File: src/rtl/regfile_sb.sv
// 2W/2R register file with optional zero R0 and write bypass, a per-register busy scoreboard
// for hazard detection, and a sequenced bulk-clear engine that zeroes one register per cycle.
module regfile_sb #(
  parameter int DATA_W   = 8,
  parameter int ADDR_W   = 3,
  parameter int ZERO_REG = 1,
  parameter int BYPASS   = 1
) (
  input  logic              clk,
  input  logic              rst,
  input  logic              we_a,
  input  logic [ADDR_W-1:0] waddr_a,
  input  logic [DATA_W-1:0] wdata_a,
  input  logic              we_b,
  input  logic [ADDR_W-1:0] waddr_b,
  input  logic [DATA_W-1:0] wdata_b,
  input  logic [ADDR_W-1:0] raddr1,
  output logic [DATA_W-1:0] rdata1,
  input  logic [ADDR_W-1:0] raddr2,
  output logic [DATA_W-1:0] rdata2,
  input  logic              rsv_en,
  input  logic [ADDR_W-1:0] rsv_addr,
  output logic              busy1,
  output logic              busy2,
  input  logic              clr_req,
  output logic              clr_busy
);

  localparam int DEPTH = 2 ** ADDR_W;
  localparam logic [ADDR_W-1:0] LAST_IDX = ADDR_W'(DEPTH - 1);

  localparam logic [0:0] ST_IDLE  = 1'b0;
  localparam logic [0:0] ST_CLEAR = 1'b1;

  logic [DATA_W-1:0] regs_q [DEPTH];
  logic [DATA_W-1:0] regs_d [DEPTH];
  logic [DEPTH-1:0]  busy_q, busy_d;
  logic [0:0]        state_q, state_d;
  logic [ADDR_W-1:0] cnt_q, cnt_d;

  logic clearing;
  logic wr_a, wr_b, rsv;

  // The clear engine owns the array: writes, reservations and bypass are all suppressed while it runs.
  assign clearing = (state_q == ST_CLEAR);
  assign wr_a = we_a && !clearing && !((ZERO_REG != 0) && (waddr_a == '0));
  assign wr_b = we_b && !clearing && !((ZERO_REG != 0) && (waddr_b == '0));
  assign rsv  = rsv_en && !clearing && !((ZERO_REG != 0) && (rsv_addr == '0));

  assign clr_busy = clearing;

  always_comb begin
    regs_d  = regs_q;
    busy_d  = busy_q;
    state_d = state_q;
    cnt_d   = cnt_q;
    case (state_q)
      ST_IDLE: begin
        if (wr_a) begin
          regs_d[waddr_a] = wdata_a;
          busy_d[waddr_a] = 1'b0;
        end
        // Port B applied after A so it wins on an address collision.
        if (wr_b) begin
          regs_d[waddr_b] = wdata_b;
          busy_d[waddr_b] = 1'b0;
        end
        // A fresh reservation outranks the writeback clear of the same register.
        if (rsv) begin
          busy_d[rsv_addr] = 1'b1;
        end
        if (clr_req) begin
          state_d = ST_CLEAR;
          cnt_d   = '0;
        end
      end
      ST_CLEAR: begin
        regs_d[cnt_q] = '0;
        busy_d[cnt_q] = 1'b0;
        cnt_d         = cnt_q + 1'b1;
        if (cnt_q == LAST_IDX) begin
          state_d = ST_IDLE;
        end
      end
      default: begin
        state_d = ST_IDLE;
        cnt_d   = '0;
      end
    endcase
  end

  always_ff @(posedge clk or posedge rst) begin
    if (rst) begin
      for (int i = 0; i < DEPTH; i++) begin
        regs_q[i] <= '0;
      end
      busy_q  <= '0;
      state_q <= ST_IDLE;
      cnt_q   <= '0;
    end else begin
      regs_q  <= regs_d;
      busy_q  <= busy_d;
      state_q <= state_d;
      cnt_q   <= cnt_d;
    end
  end

  function automatic logic [DATA_W-1:0] read_mux(
    input logic [ADDR_W-1:0] ra,
    input logic [DATA_W-1:0] stored,
    input logic              b_en,
    input logic [ADDR_W-1:0] b_addr,
    input logic [DATA_W-1:0] b_data,
    input logic              a_en,
    input logic [ADDR_W-1:0] a_addr,
    input logic [DATA_W-1:0] a_data
  );
    logic [DATA_W-1:0] r;
    r = stored;
    if (BYPASS != 0) begin
      if (b_en && (b_addr == ra)) begin
        r = b_data;
      end else if (a_en && (a_addr == ra)) begin
        r = a_data;
      end
    end
    if ((ZERO_REG != 0) && (ra == '0)) begin
      r = '0;
    end
    return r;
  endfunction

  always_comb begin
    rdata1 = read_mux(raddr1, regs_q[raddr1], wr_b, waddr_b, wdata_b, wr_a, waddr_a, wdata_a);
    rdata2 = read_mux(raddr2, regs_q[raddr2], wr_b, waddr_b, wdata_b, wr_a, waddr_a, wdata_a);
  end

  always_comb begin
    busy1 = busy_q[raddr1] && !((ZERO_REG != 0) && (raddr1 == '0));
    busy2 = busy_q[raddr2] && !((ZERO_REG != 0) && (raddr2 == '0));
  end

endmodule

File: config.mk
export PLATFORM = asap7
export DESIGN_NAME = regfile_sb
export DESIGN_NICKNAME = d
export VERILOG_FILES = /design/src/rtl/regfile_sb.sv
export SDC_FILE = /design/constraint.sdc
export NUM_CORES = 1
export LEC_CHECK = 0
export BUFFER_PORTS_ARGS = -buffer_cell BUFx2_ASAP7_75t_R
export CORE_MARGIN = 1
export CORE_UTILIZATION = 51
export CORNER = TC
export DETAILED_ROUTE_END_ITERATION = 10
export GPL_TIMING_DRIVEN = 0
export PLACE_DENSITY_LB_ADDON = 0.05
export SYNTH_ARGS = -nofsm -noshare
export SYNTH_HDL_FRONTEND = slang
export SYNTH_SLANG_ARGS = --single-unit
export TNS_END_PERCENT = 1
File: constraint.sdc
# times in ps, capacitances in fF
create_clock -name clk -period 580 [get_ports clk]
set_input_delay 87 -clock clk [delete_from_list [all_inputs] [get_ports clk]]
set_output_delay 87 -clock clk [all_outputs]
set_load 10 [all_outputs]
## After elaboration in Yosys (flattened, before gate mapping)

Cells that the tools add are included.

- Flip-flop bits (word level): 76
- Latch bits: 0
- Memory bits (writable): 0
- ROM bits: 0
- Input bits: 37
- Word-level logic and storage cells: 128
- Memories kept: 0

- Add/subtract/negate cells: 1
- Multipliers: 0
- Div/mod/pow operators: 0
- Order comparisons: 18
- Eq/ne operators: 6
- Shift-type cells: 0
- Muxes and demuxes: 47
- Bitwise logic cells: 15
- Reduce and logical (&&, ||, !) cells: 30

Operators with widths:

| operator | count |
|---|---|
| $mux 64 | 3 |
| $mux 8 | 18 |
| $bwmux 64 | 2 |
| $pmux 64 s2 | 1 |
| $demux 8 s3 | 3 |
| $and 64x64->64 | 1 |
| $not 64->64 | 1 |
| $bmux 8 s3 | 2 |
| $and 8x8->8 | 3 |
| $lt 3x4->1 const B | 6 |
| $not 8->8 | 3 |
| $ge 4x4->1 const B | 5 |
| $not 3->4 | 5 |
| $logic_and 1x1->1 | 19 |
| $pmux 8 s2 | 1 |
| $logic_not 3->1 | 5 |
| $demux 1 s3 | 4 |
| $eq 3x3->1 | 4 |
| $ge 3x1->1 const B | 4 |
| $lt 4x1->1 const B | 3 |
| $mux 1 | 8 |
| $or 8x8->8 | 1 |
| $bmux 1 s3 | 2 |
| $logic_not 1->1 | 6 |
| other kinds (7) | 7 |

## Logic depth before layout (Yosys ltp)

Gate-level depths: netlist of run 1.

- Depth in word-level cells: 14
- Gate-level depth with buffers: 8
- Mapped depth without buffers: 5

## Worst setup path after synthesis of run 1

No wires, ideal clock.

- Path kind: input -> output
- Start point: in waddr_b[0]
- End point: out rdata1[3]
- Arrival: 306.1 ps
- Path slack: 186.9 ps
- Cell stages on the path: 7
- Cells stage by stage: BUFx4f OR3x1 AND3x2 AND4x2 BUFx3 AOI21x1 AOI21x1

- Cells in the longest elaborated chain, start to end: 6
- Elaborated cells on any way between the ends: 7

RTL lines:

| element | RTL line | text |
|---|---|---|
| start: declaration | 15 | `input logic [ADDR_W-1:0] waddr_b,` |
| $logic_not 3->1 | 47 | `assign wr_b = we_b && !clearing && !((ZERO_REG != 0) && (waddr_b == '0));` |
| $logic_not 1->1 | 47 |  |
| $logic_and 1x1->1 | 47 |  |
| $logic_and 1x1->1 * | 121 | `if (b_en && (b_addr == ra)) begin` |
| $mux 8 * | 121 |  |
| $mux 8 * | 127 | `if ((ZERO_REG != 0) && (ra == '0)) begin` |
| end: declaration | 18 | `output logic [DATA_W-1:0] rdata1,` |

Mark *: on every way between the ends. The rest lies on a longest branch, timed or not.

## Worst setup path after layout of run 1

- Start point: reg state_q, in the netlist clr_busy
- End point: out rdata1[6]

- Cells in the longest elaborated chain, start to end: 7
- Elaborated cells on any way between the ends: 10

RTL lines:

| element | RTL line | text |
|---|---|---|
| start: declaration | 38 | `logic [0:0] state_q, state_d;` |
| start signal: assignment | 103 | `state_q <= state_d;` |
| $logic_not 1->1 * | 46, 47 |  |
| $logic_and 1x1->1 (2 in series) | 46 | `assign wr_a = we_a && !clearing && !((ZERO_REG != 0) && (waddr_a == '0));` |
| $logic_and 1x1->1 | 123 | `end else if (a_en && (a_addr == ra)) begin` |
| $mux 8 | 123 |  |
| $mux 8 * | 121 |  |
| $mux 8 * | 127 |  |

Marks and branches as above.

==> results of run 1 <==
[Yosys cell counts (all sizes together), types with 4 or more instances]
| cell | instances |
|---|---|
| AO221 | 11 |
| AND4 | 8 |
| OA22 | 16 |
| AND5 | 4 |
| AO32 | 47 |
| AO222 | 26 |
| AO21 | 84 |
| OA211 | 15 |
| OA21 | 43 |
| BUF | 54 |
| NOR2 | 35 |
| DFFASRHQN | 76 |
| AND2 | 56 |
| NAND2 | 79 |
| AOI21 | 18 |
| AND3 | 25 |
| XNOR2 | 12 |
| OR2 | 18 |
| INV | 102 |
| OR3 | 15 |
[metal layers]
| layer | up-vias | wire (um) |
|---|---|---|
| M3 | 780 | 1428 |
| M4 | 116 | 374 |
| M7 | - | 0 |
| M2 | 4503 | 1011 |
| M1 | 2848 | - |
| M6 | 0 | 0 |
| M5 | 0 | 107 |
[layout by cell type, fill, tap and decap left out, types with 11 or more instances in the layout]
| cell | netlist | layout |
|---|---|---|
| BUFx2 | 40 | 78 |
| INVx1 | 100 | 99 |
| AO21x1 | 84 | 84 |
| AO222x2 | 26 | 26 |
| AND3x1 | 24 | 24 |
| DFFASRHQNx1 | 76 | 76 |
| AND2x2 | 55 | 55 |
| OR3x1 | 15 | 15 |
| OA21x2 | 43 | 43 |
| AO32x1 | 47 | 47 |
| NOR2x1 | 34 | 34 |
| OA211x2 | 15 | 15 |
| NAND2x1 | 79 | 79 |
| TIEHIx1 | 1 | 76 |
| AOI21x1 | 18 | 18 |
| OR2x2 | 18 | 18 |
| AO221x1 | 11 | 11 |
| XNOR2x2 | 12 | 12 |
| OA22x2 | 16 | 16 |
[kinds of logic (layout without fill, tap and decap cells)]
group | after synthesis | in the layout | synth area share (%)
simple gates | 244 | 244 | 24.33
xor+xnor | 13 | 13 | 2.246
other cells | 1 | 76 | 0.04713
buf+inv | 156 | 212 | 9.991
compound gates | 263 | 263 | 32.34
flops | 76 | 76 | 31.04
[power groups by stage]
stage / Sequential [mW] / Combinational (mW) / Clock (mW)
final: 0.237 / 0.415 / 0.112
after floorplan: 0.233 / 0.340 / 0
after CTS: 0.236 / 0.409 / 0.112
after global routing: 0.241 / 0.427 / 0.117
after global placement: 0.240 / 0.401 / 0
after detailed placement: 0.241 / 0.408 / 0
[cell type report]
type | count | area (sq um)
clock buffer | 12 | 1.502
fill | 1029 | 73.66
sequential | 76 | 28.81
timing repair buffer | 40 | 3.412
multi-input combinational | 520 | 54.69
tie | 76 | 3.324
clock inverter | 4 | 0.3499
tap | 98 | 2.858
buffer | 54 | 4.782
inverter | 102 | 4.505
[worst register-to-register path, stage by stage (launching register included)]
cell and delay (ps):
DFFASRHQNx1 63, BUFx6f 27, AND2x4 24, AND4x1 18, BUFx2 36, AOI211x1 74
AO222x2 49
[state kept, by name (all words and copies together), names as in the netlist]
| register | count |
|---|---|
| regs_q | 64 |
| clr_busy | 1 |
| cnt_q | 3 |
| busy_q | 8 |
[per-stage QoR]
| step | instance area [sq um] | cells | util, % | hold WS, ps |
|---|---|---|---|---|
| finish | 104.2 | 982 | 58.59 | 39.30 |
| global placement | 101.7 | 964 | 57.18 | 62.07 |
| floorplan | 96.10 | 828 | - | 59.84 |
| global route | 104.2 | 982 | 58.59 | 38.86 |
| CTS | 104.2 | 982 | 58.59 | 42.00 |
| detailed placement | 102.4 | 966 | 57.55 | 62.30 |
[worst max path at each step]
stage                end  slack [ps]  cells past startpoint
6_report       rdata1[6]          91                      8
5_1_grt        rdata1[0]          88                      8
4_1_cts        rdata1[0]         102                      8
3_5_place_dp   rdata1[0]         139                      8
3_3_place_gp   rdata1[0]         143                      8
2_1_floorplan  rdata1[3]         187                      7
==> flow_summary.ini, run 1 <==
[pwr]
total_power_mw = 0.7642
logic_pwr_share_pct = 54.3
power.ir.vdd_worst_mv = 1.976
total_switching_power_mw = 0.3375
power_leakage_nw = 83.64
swShare_pct = 44.16
seq_power_share_pct = 31.0
power.clock.fraction_pct = 14.7
cellPowerDensity_mw_per_mm2 = 7332
internal_power_mw = 0.4266

[die]
boundaryPins = 56
fp.dieH_um = 15.49
floorplan.rows = 49
die_footprint_sq_um = 239.9
design.core.area_sq_um = 177.9
initial_utilization_pct = 52.18
die_width_um = 15.49

[sta]
min_period_over_period_pct = 84.24
maxSlewViolCount = 0
grt_setup_unrepaired = false
fin_skew_ps = 4.503
hold_violations = 0
timing_worst_slew_pin_value_ps = 134.5
fmax_ghz = 2.047
fin_ws_ps = 91.40
finalSetupTns_ps = 0
setup_failing_eps_final = 0
worst_slew_margin_rel_pct = 57.96
finalCriticalPeriod_ps = 488.6

[layout]
area_delta_synth_final_pct = 12.30
final_layout_size_suffix_gt1_share_pct = 34.84
design.final.nets = 916
antennaDiodeCount = 0

[worst_setup_path]
rr_endpoint = regs_q[36]
highest_delay_cell_along_the_critical_path = AND4x2
r2r_start = clr_busy
critical_path.startpoint = clr_busy
setup.worst_path.start_class = register
largest_delay_contributor_family_on_the_critical_path = buffers and inverters
setup_slack_on_the_worst_flop_to_flop_path_ps = 272
timing.critical_path.buf_inv = 4
setup.worst_path.end_class = output pin
timing.setup.critical_path_class = register to output pin
worst-path-max-fanout = 10
worst_path_largest_cell_delay_ps = 69
crit_required_ps = 493
worst-endpoint-arrival_ps = 402
timing.critical_path.cells = BUFx6f > INVx2 > AOI211x1 > AND4x2 > BUFx6f > AOI21x1 > AOI21x1 > BUFx2
r2r.worst_path.cells = 6

[clock_network]
tritoncts_buffer_count = 9
htree_levels = 3
clock_tree.buffer_depth = 2
postCtsSetupBuffers = 0
tritoncts = done
cts.repair.resized = 0
clock_tree_root_buffer_cell = BUFx4
clk_pin_slew_ps = 27
cts-hold-fix-buffers = 0
clkLatencyLatePin_ps = 67
cts_num_sinks = 76

[logic_synthesis]
synth_top_area_share_pct = 31.04
post_synth_instance_area_sq_um = 92.82
synthDominantAreaCellType = DFFASRHQNx1
ys_seq_elements = 76
seq_area_frac_synth_pct = 31.04
syn-instance-count = 753
synthesis.area_per_instance_sq_um = 0.1233
ys_top_cells_by_area = DFFASRHQNx1 (31%), AO21x1 (7.9%), NAND2x1 (7.4%), AO32x1 (5.9%), AND2x2 (5.2%)
async_s_r_ff_share_synth_pct = 100.0
ys.warnings.count = 1
number_of_distinct_library_cell_variants_in_the_gate_level_netlist_after_synthesis = 36
leading_register_cell_type_out_of_synthesis = DFFASRHQNx1

[global_routing]
grt.m2_usage_pct = 33.04
overall_routing_resource_usage_pct = 14.35
grt_util_m3_pct = 29.42
m4_usage_pct = 3.490
largest_net_degree_at_the_start_of_global_routing = 30
top_usage_layer = M2
first_global_vias = 7146
gr-total-overflow = 0
grt_first_pass_wirelength_um = 4220

[drt]
drc = 0
via_count_of_the_routed_design = 8247
detail-route-antenna-nets = 0
wire_per_inst_um = 2.975
drt-vias-per-instance = 8.398
first_pass_iters = 8
wirelength_um = 2921
first_iter_violations = 303

[worst_hold_path]
class_of_the_worst_hold_path = primary input to async pin

[place]
finalWeightedCongestion = 0.6654
placement.io_buffers = 38
detailedPlacementHpwl_um = 2158
place_ws_ps = 139.2

[status]
status = finished clean

[flow_run]
maxCapViolations = 0
Note: power is estimated with default switching activity, not from simulation.
==> run 2, diff against run 1 <==
- clock period: 580 -> 441 ps (I/O delays scaled with it)
==> run 2 against run 1 <==
- count of clock-buffer cells in the layout is the same
- worst hold slack got worse by 20 ps
- utilization up 0.20 points
- first-iteration DRC count decreased by 11%
- combinational power up 32%
- global-route usage about the same
- routed wire length shrank 0.27%
- critical path type unchanged
- critical endpoint is now rdata1[1]
==> flow_summary.ini, run 2 (synthesis results as in run 1) <==
[layout]
area.sequential_sq_um = 28.81
most-common-layout-cells = INVx1 (99), AO21x1 (84), NAND2x1 (79)
multi_input_comb_area_sq_um = 54.69
largest_register_ffs = 64
mostFrequentLayoutCell = INVx1
final_layout_size_suffix_gt1_share_pct = 35.06
area_delta_synth_final_pct = 12.68
layout_fillers = 1032
max_flop_register = regs_q
layout_top_registers = regs_q: 64 flops, busy_q: 8 flops, cnt_q: 3 flops
design.final.nets = 919
antennaDiodeCount = 0

[drt]
wirelength_um = 2913
via_count_of_the_routed_design = 8201
first_iter_violations = 271
wire_per_inst_um = 2.957
route.top_layer_used = M5
detail-route-antenna-nets = 0
drc = 0
routedLengthm2_um = 948
m4RoutedLength_um = 427
first_pass_iters = 4
drt-vias-per-instance = 8.326
m3WireLength_um = 1430

[die]
die_width_um = 15.49
fp.dieH_um = 15.49
die_footprint_sq_um = 239.9
floorplan.rows = 49
boundaryPins = 56
initial_utilization_pct = 52.18
design.core.area_sq_um = 177.9

[worst_hold_path]
class_of_the_worst_hold_path = primary input to async pin

[clock_network]
clk_pin_slew_ps = 26
cts-hold-fix-buffers = 0
clkLatencyLatePin_ps = 66
tritoncts = done
cts_num_sinks = 76
clock_tree.buffer_depth = 2
clock_tree_root_buffer_cell = BUFx4
tritoncts_buffer_count = 9
htree_levels = 3

[sta]
fmax_ghz = 2.324
setup_failing_eps_final = 0
maxSlewViolCount = 0
grt_setup_unrepaired = false
timing_worst_slew_pin_value_ps = 130.3
finalSetupTns_ps = 0
worst_slew_margin_rel_pct = 59.29
fin_skew_ps = 4.293
worst_slack_on_hold_paths_ps = 18.99
finalCriticalPeriod_ps = 430.4
min_period_over_period_pct = 97.59
hold_violations = 0

[worst_setup_path]
highest_delay_cell_along_the_critical_path = DFFASRHQNx1
r2r_start = clr_busy
r2r.worst_path.cells = 6
setup.worst_path.end_class = output pin
worst_path_largest_cell_delay_ps = 62
timing.setup.critical_path_class = register to output pin
rr_endpoint = regs_q[36]
crit_required_ps = 375
setup.worst_path.start_class = register
worst-endpoint-arrival_ps = 364
timing.critical_path.cells = BUFx6f > AND3x2 > AND4x2 > BUFx4f > AO21x1 > AOI21x1 > BUFx2
setup_slack_on_the_worst_flop_to_flop_path_ps = 136
worst-path-max-fanout = 10

[global_routing]
grt_first_pass_wirelength_um = 4228
overall_routing_resource_usage_pct = 14.39
first_global_vias = 7156
largest_net_degree_at_the_start_of_global_routing = 30
gr-total-overflow = 0

[pwr]
power.ir.vdd_worst_mv = 2.595
cellPowerDensity_mw_per_mm2 = 9620
power_leakage_nw = 84.43

[place]
placement.io_buffers = 38
detailedPlacementHpwl_um = 2158
finalWeightedCongestion = 0.6654

[status]
status = finished clean

[flow_run]
maxCapViolations = 0
==> run 2: changes by cell type in the layout (fill, tap and decap cells not counted), sizes merged <==
cell / previous run / this run
BUF: 106 / 109
==> run 2: through the flow <==
stage	setup WS (ps)	std cells	power [mW]	utilization [%]	area, sq um
3_5_place_dp	41.90	966	0.8525	57.55	102.4
5_1_grt	6.196	985	1.035	58.79	104.6
3_3_place_gp	45.90	964	0.8424	57.18	101.7
2_1_floorplan	89.56	828	0.7529	-	96.10
4_1_cts	5.304	984	0.9989	58.72	104.5
6_report	10.62	985	1.006	58.79	104.6
==> run 2: power by group <==
part | total [mW] | switching, mW | internal (mW)
sequential | 0.312 | 0.0677 | 0.244
combinational | 0.548 | 0.296 | 0.252
clock | 0.146 | 0.0788 | 0.0676
total | 1.01 | 0.443 | 0.563
==> run 2: routing by layer <==
layer  vias up  global-route usage (%)
M1        2854                       -
M5           0                   3.863
M7           -                       0
M6           0                       0
M3         842                   29.52
M4         111                   3.620
M2        4394                   32.98
==> run 2: area by class of cell <==
cell class	count	area share, %
flip-flops and latches	76	27.55
clock buffers	12	1.436
clock inverters	4	0.3346
tie cells	76	3.179
repair buffers	43	3.569
inverters	102	4.308
well taps	98	2.732
multi-input cells	520	52.29
plain buffers	54	4.601
==> run 2: critical path, delay by kind of cell (launching register included) <==
kind / cells / cell delay [ps]
and+or+nand+nor: 2 / 97
AOI/OAI and AO/OA: 2 / 38
buffers and inverters: 3 / 95
DFF: 1 / 62
==> run 2: repair_timing <==
| item | 4_1_cts | 5_1_grt |
|---|---|---|
| hold endpoints to repair | 0 | 0 |
| gates resized for setup | 0 | 1 |
| cloned | 0 | 0 |
| pin swaps | 1 | 1 |
| setup buffers | 2 | 1 |
| endpoints found under the setup margin | 8 | 8 |
==> run 2: worst max-delay path by stage <==
stage,start,end
floorplan,waddr_b[0],rdata1[3]
global placement,waddr_a[0],rdata1[0]
detailed placement,waddr_a[0],rdata1[0]
CTS,clr_busy,rdata1[0]
global route,clr_busy,rdata1[0]
finish,clr_busy,rdata1[1]
==> run 3, diff against run 2 <==
- ABC_AREA: default -> 1
==> run 3 against run 2 <==
- via count is 14% higher
- maximum frequency rose by 0.54%
- clock power shrank 9.6%
- synthesized cell count is 25% higher
- non-clock buffer count increased by 18
- first-iteration DRC count decreased by 46%
- area after synthesis grew 25%
- critical path type unchanged
- largest power group unchanged
- highest routed layer unchanged
==> flow_summary.ini, run 3 <==
[pwr]
swShare_pct = 53.02
seq_power_share_pct = 30.7
power.ir.vdd_worst_mv = 3.068
power_leakage_nw = 99.47
logic_pwr_share_pct = 58.3
power.clock.fraction_pct = 10.9
total_switching_power_mw = 0.6395
internal_power_mw = 0.5665
cellPowerDensity_mw_per_mm2 = 9414

[logic_synthesis]
synthesis.area_per_instance_sq_um = 0.1234
ys_seq_elements = 76
synthDominantAreaCellType = DFFASRHQNx1
synth_top_area_share_pct = 24.84
yosys-top-cells-count = OAI21x1 (188), AOI21x1 (126), NOR2x1 (121)
synthMostInstantiatedCell = OAI21x1
number_of_distinct_library_cell_variants_in_the_gate_level_netlist_after_synthesis = 37
ys_top_cells_by_area = DFFASRHQNx1 (25%), OAI21x1 (19%), AOI21x1 (13%), NOR2x1 (9.1%), OR3x1 (4.1%)
async_s_r_ff_share_synth_pct = 100.0
ys.warnings.count = 1
syn-instance-count = 940
seq_area_frac_synth_pct = 24.84
leading_register_cell_type_out_of_synthesis = DFFASRHQNx1
post_synth_instance_area_sq_um = 116.0

[worst_setup_path]
setup.worst_path.start_class = register
timing.setup.critical_path_class = register to output pin
setup.worst_path.end_class = output pin
worst-path-max-fanout = 8
r2r.worst_path.cells = 6
crit_required_ps = 375
worst-endpoint-arrival_ps = 362

[sta]
setup_failing_eps_final = 0
worst_slew_margin_rel_pct = 55.90
maxSlewViolCount = 0
timing_worst_slew_pin_value_ps = 141.1
fin_skew_ps = 5.484
min_period_over_period_pct = 97.07
fmax_ghz = 2.336
grt_setup_unrepaired = false
finalCriticalPeriod_ps = 428.1
hold_violations = 0

[place]
placement.io_buffers = 40
finalWeightedCongestion = 0.6052
detailedPlacementHpwl_um = 2678
placed_cell_area_sq_um = 125.9

[die]
die_footprint_sq_um = 291.7
die_width_um = 17.08
floorplan.rows = 55
initial_utilization_pct = 52.03
boundaryPins = 56
fp.dieH_um = 17.08
design.core.area_sq_um = 222.9

[layout]
mostFrequentLayoutCell = OAI21x1
layout.cell_area.non_filler_sq_um = 128.1
max_flop_register = regs_q
most-common-layout-cells = OAI21x1 (188), AOI21x1 (126), NOR2x1 (121)
layout_top_registers = regs_q: 64 flops, busy_q: 8 flops, cnt_q: 3 flops
design.final.nets = 1108
final_layout_size_suffix_gt1_share_pct = 20.63
layout_fillers = 1360
antennaDiodeCount = 0
post-route-util_pct = 57.47
largest_register_ffs = 64
area_delta_synth_final_pct = 10.46

[drt]
first_iter_violations = 145
first_pass_iters = 4
m4RoutedLength_um = 342
wirelength_um = 3447
wire_per_inst_um = 2.906
via_count_of_the_routed_design = 9324
m3WireLength_um = 1732
routedLengthm2_um = 1325
drc = 0
detail-route-antenna-nets = 0
drt-vias-per-instance = 7.862

[clock_network]
clock_tree.buffer_depth = 2
clk_pin_slew_ps = 29
clkLatencyLatePin_ps = 68
tritoncts = done
tritoncts_buffer_count = 9
cts_num_sinks = 76
clock_tree_root_buffer_cell = BUFx4
cts-hold-fix-buffers = 0
htree_levels = 3

[worst_hold_path]
class_of_the_worst_hold_path = primary input to async pin

[global_routing]
first_global_vias = 8260
grt_first_pass_wirelength_um = 5034
largest_net_degree_at_the_start_of_global_routing = 40
gr-total-overflow = 0
overall_routing_resource_usage_pct = 14.61

[flow_run]
maxCapViolations = 0

[status]
status = finished clean
## run 3: cell count changes in the layout (fill, tap and decap cells not counted), moves of 44 or more
cell	previous run	this run
AO32x1	47	0
OAI21x1	1	188
AOI21x1	18	126
AO21x1	84	24
NAND2x1	79	35
NOR2x1	34	121
## run 3: worst paths after layout
check | slack, ps | end | start
max in group asynchronous | 316 | regs_q[33] | rst
hold reg to reg | 60 | regs_q[62] | regs_q[62]
setup / recovery | 13 | rdata1[1] | clr_busy
hold / removal | 16 | regs_q[29] | rst
setup reg to reg | 122 | regs_q[31] | clr_busy
min in group clk | 17 | clr_busy | clr_req
## run 3: stage by stage
| stage | power (mW) | setup slack [ps] | setup TNS [ps] | hold WS, ps | std cells |
|---|---|---|---|---|---|
| detailed placement | 1.070 | 52.46 | 0 | 59.42 | 1166 |
| floorplan | 0.9460 | 85.18 | 0 | 57.36 | 1015 |
| global placement | 1.064 | 53.67 | 0 | 59.91 | 1165 |
| finish | 1.206 | 12.93 | 0 | 15.58 | 1186 |
| CTS | 1.198 | -5.005 | -34.65 | 15.66 | 1183 |
| global route | 1.242 | 0.5246 | 0 | 13.29 | 1186 |
## run 3: layer usage
layer	GRT usage (%)	up-vias	part of all wire, %
M4	3.343	38	9.9
M6	0	0	0
M2	35.53	5324	38
M3	29.99	585	50
M1	-	3377	-
M7	0	-	0
M5	2.021	0	1.4
## run 3: cell type report
type / count / area [sq um] / share of cell area [%]
Multi-Input combinational cell: 709 / 77.33 / 60.36
Sequential cell: 76 / 28.81 / 22.49
Buffer: 70 / 6.153 / 4.803
Inverter: 84 / 3.951 / 3.084
Timing Repair Buffer: 45 / 3.791 / 2.959
Tie cell: 76 / 3.324 / 2.595
Tap cell: 110 / 3.208 / 2.504
Clock buffer: 9 / 0.9185 / 0.7170
Clock inverter: 7 / 0.6269 / 0.4894
## run 3: power by group through the flow
stage / Combinational (mW) / Clock [mW] / Sequential, mW
floorplan: 0.598 / 0 / 0.348
global placement: 0.691 / 0 / 0.373
detailed placement: 0.698 / 0 / 0.372
CTS: 0.699 / 0.132 / 0.367
global route: 0.731 / 0.137 / 0.374
finish: 0.704 / 0.132 / 0.371
## run 3: what timing repair did
action / CTS / global route
setup buffers: 1 / 3
resized for setup: 1 / 3
pin swaps: 1 / 2
setup endpoints to repair: 16 / 14
## run 3: cell families after synthesis
family          share of synthesized area, %
compound gates                         36.87
xor+xnor                               2.212
flops                                  24.84
other cells                          0.03771
simple gates                           27.37
buf+inv                                8.674
## run 3: worst max-delay path, cell delays in order, from the launching register on
cell and delay [ps]:
DFFASRHQNx1 85, NAND2x2 37, AOI21x1 28, NAND3x1 58
OAI21x1 22, AOI21x1 21, BUFx2 41
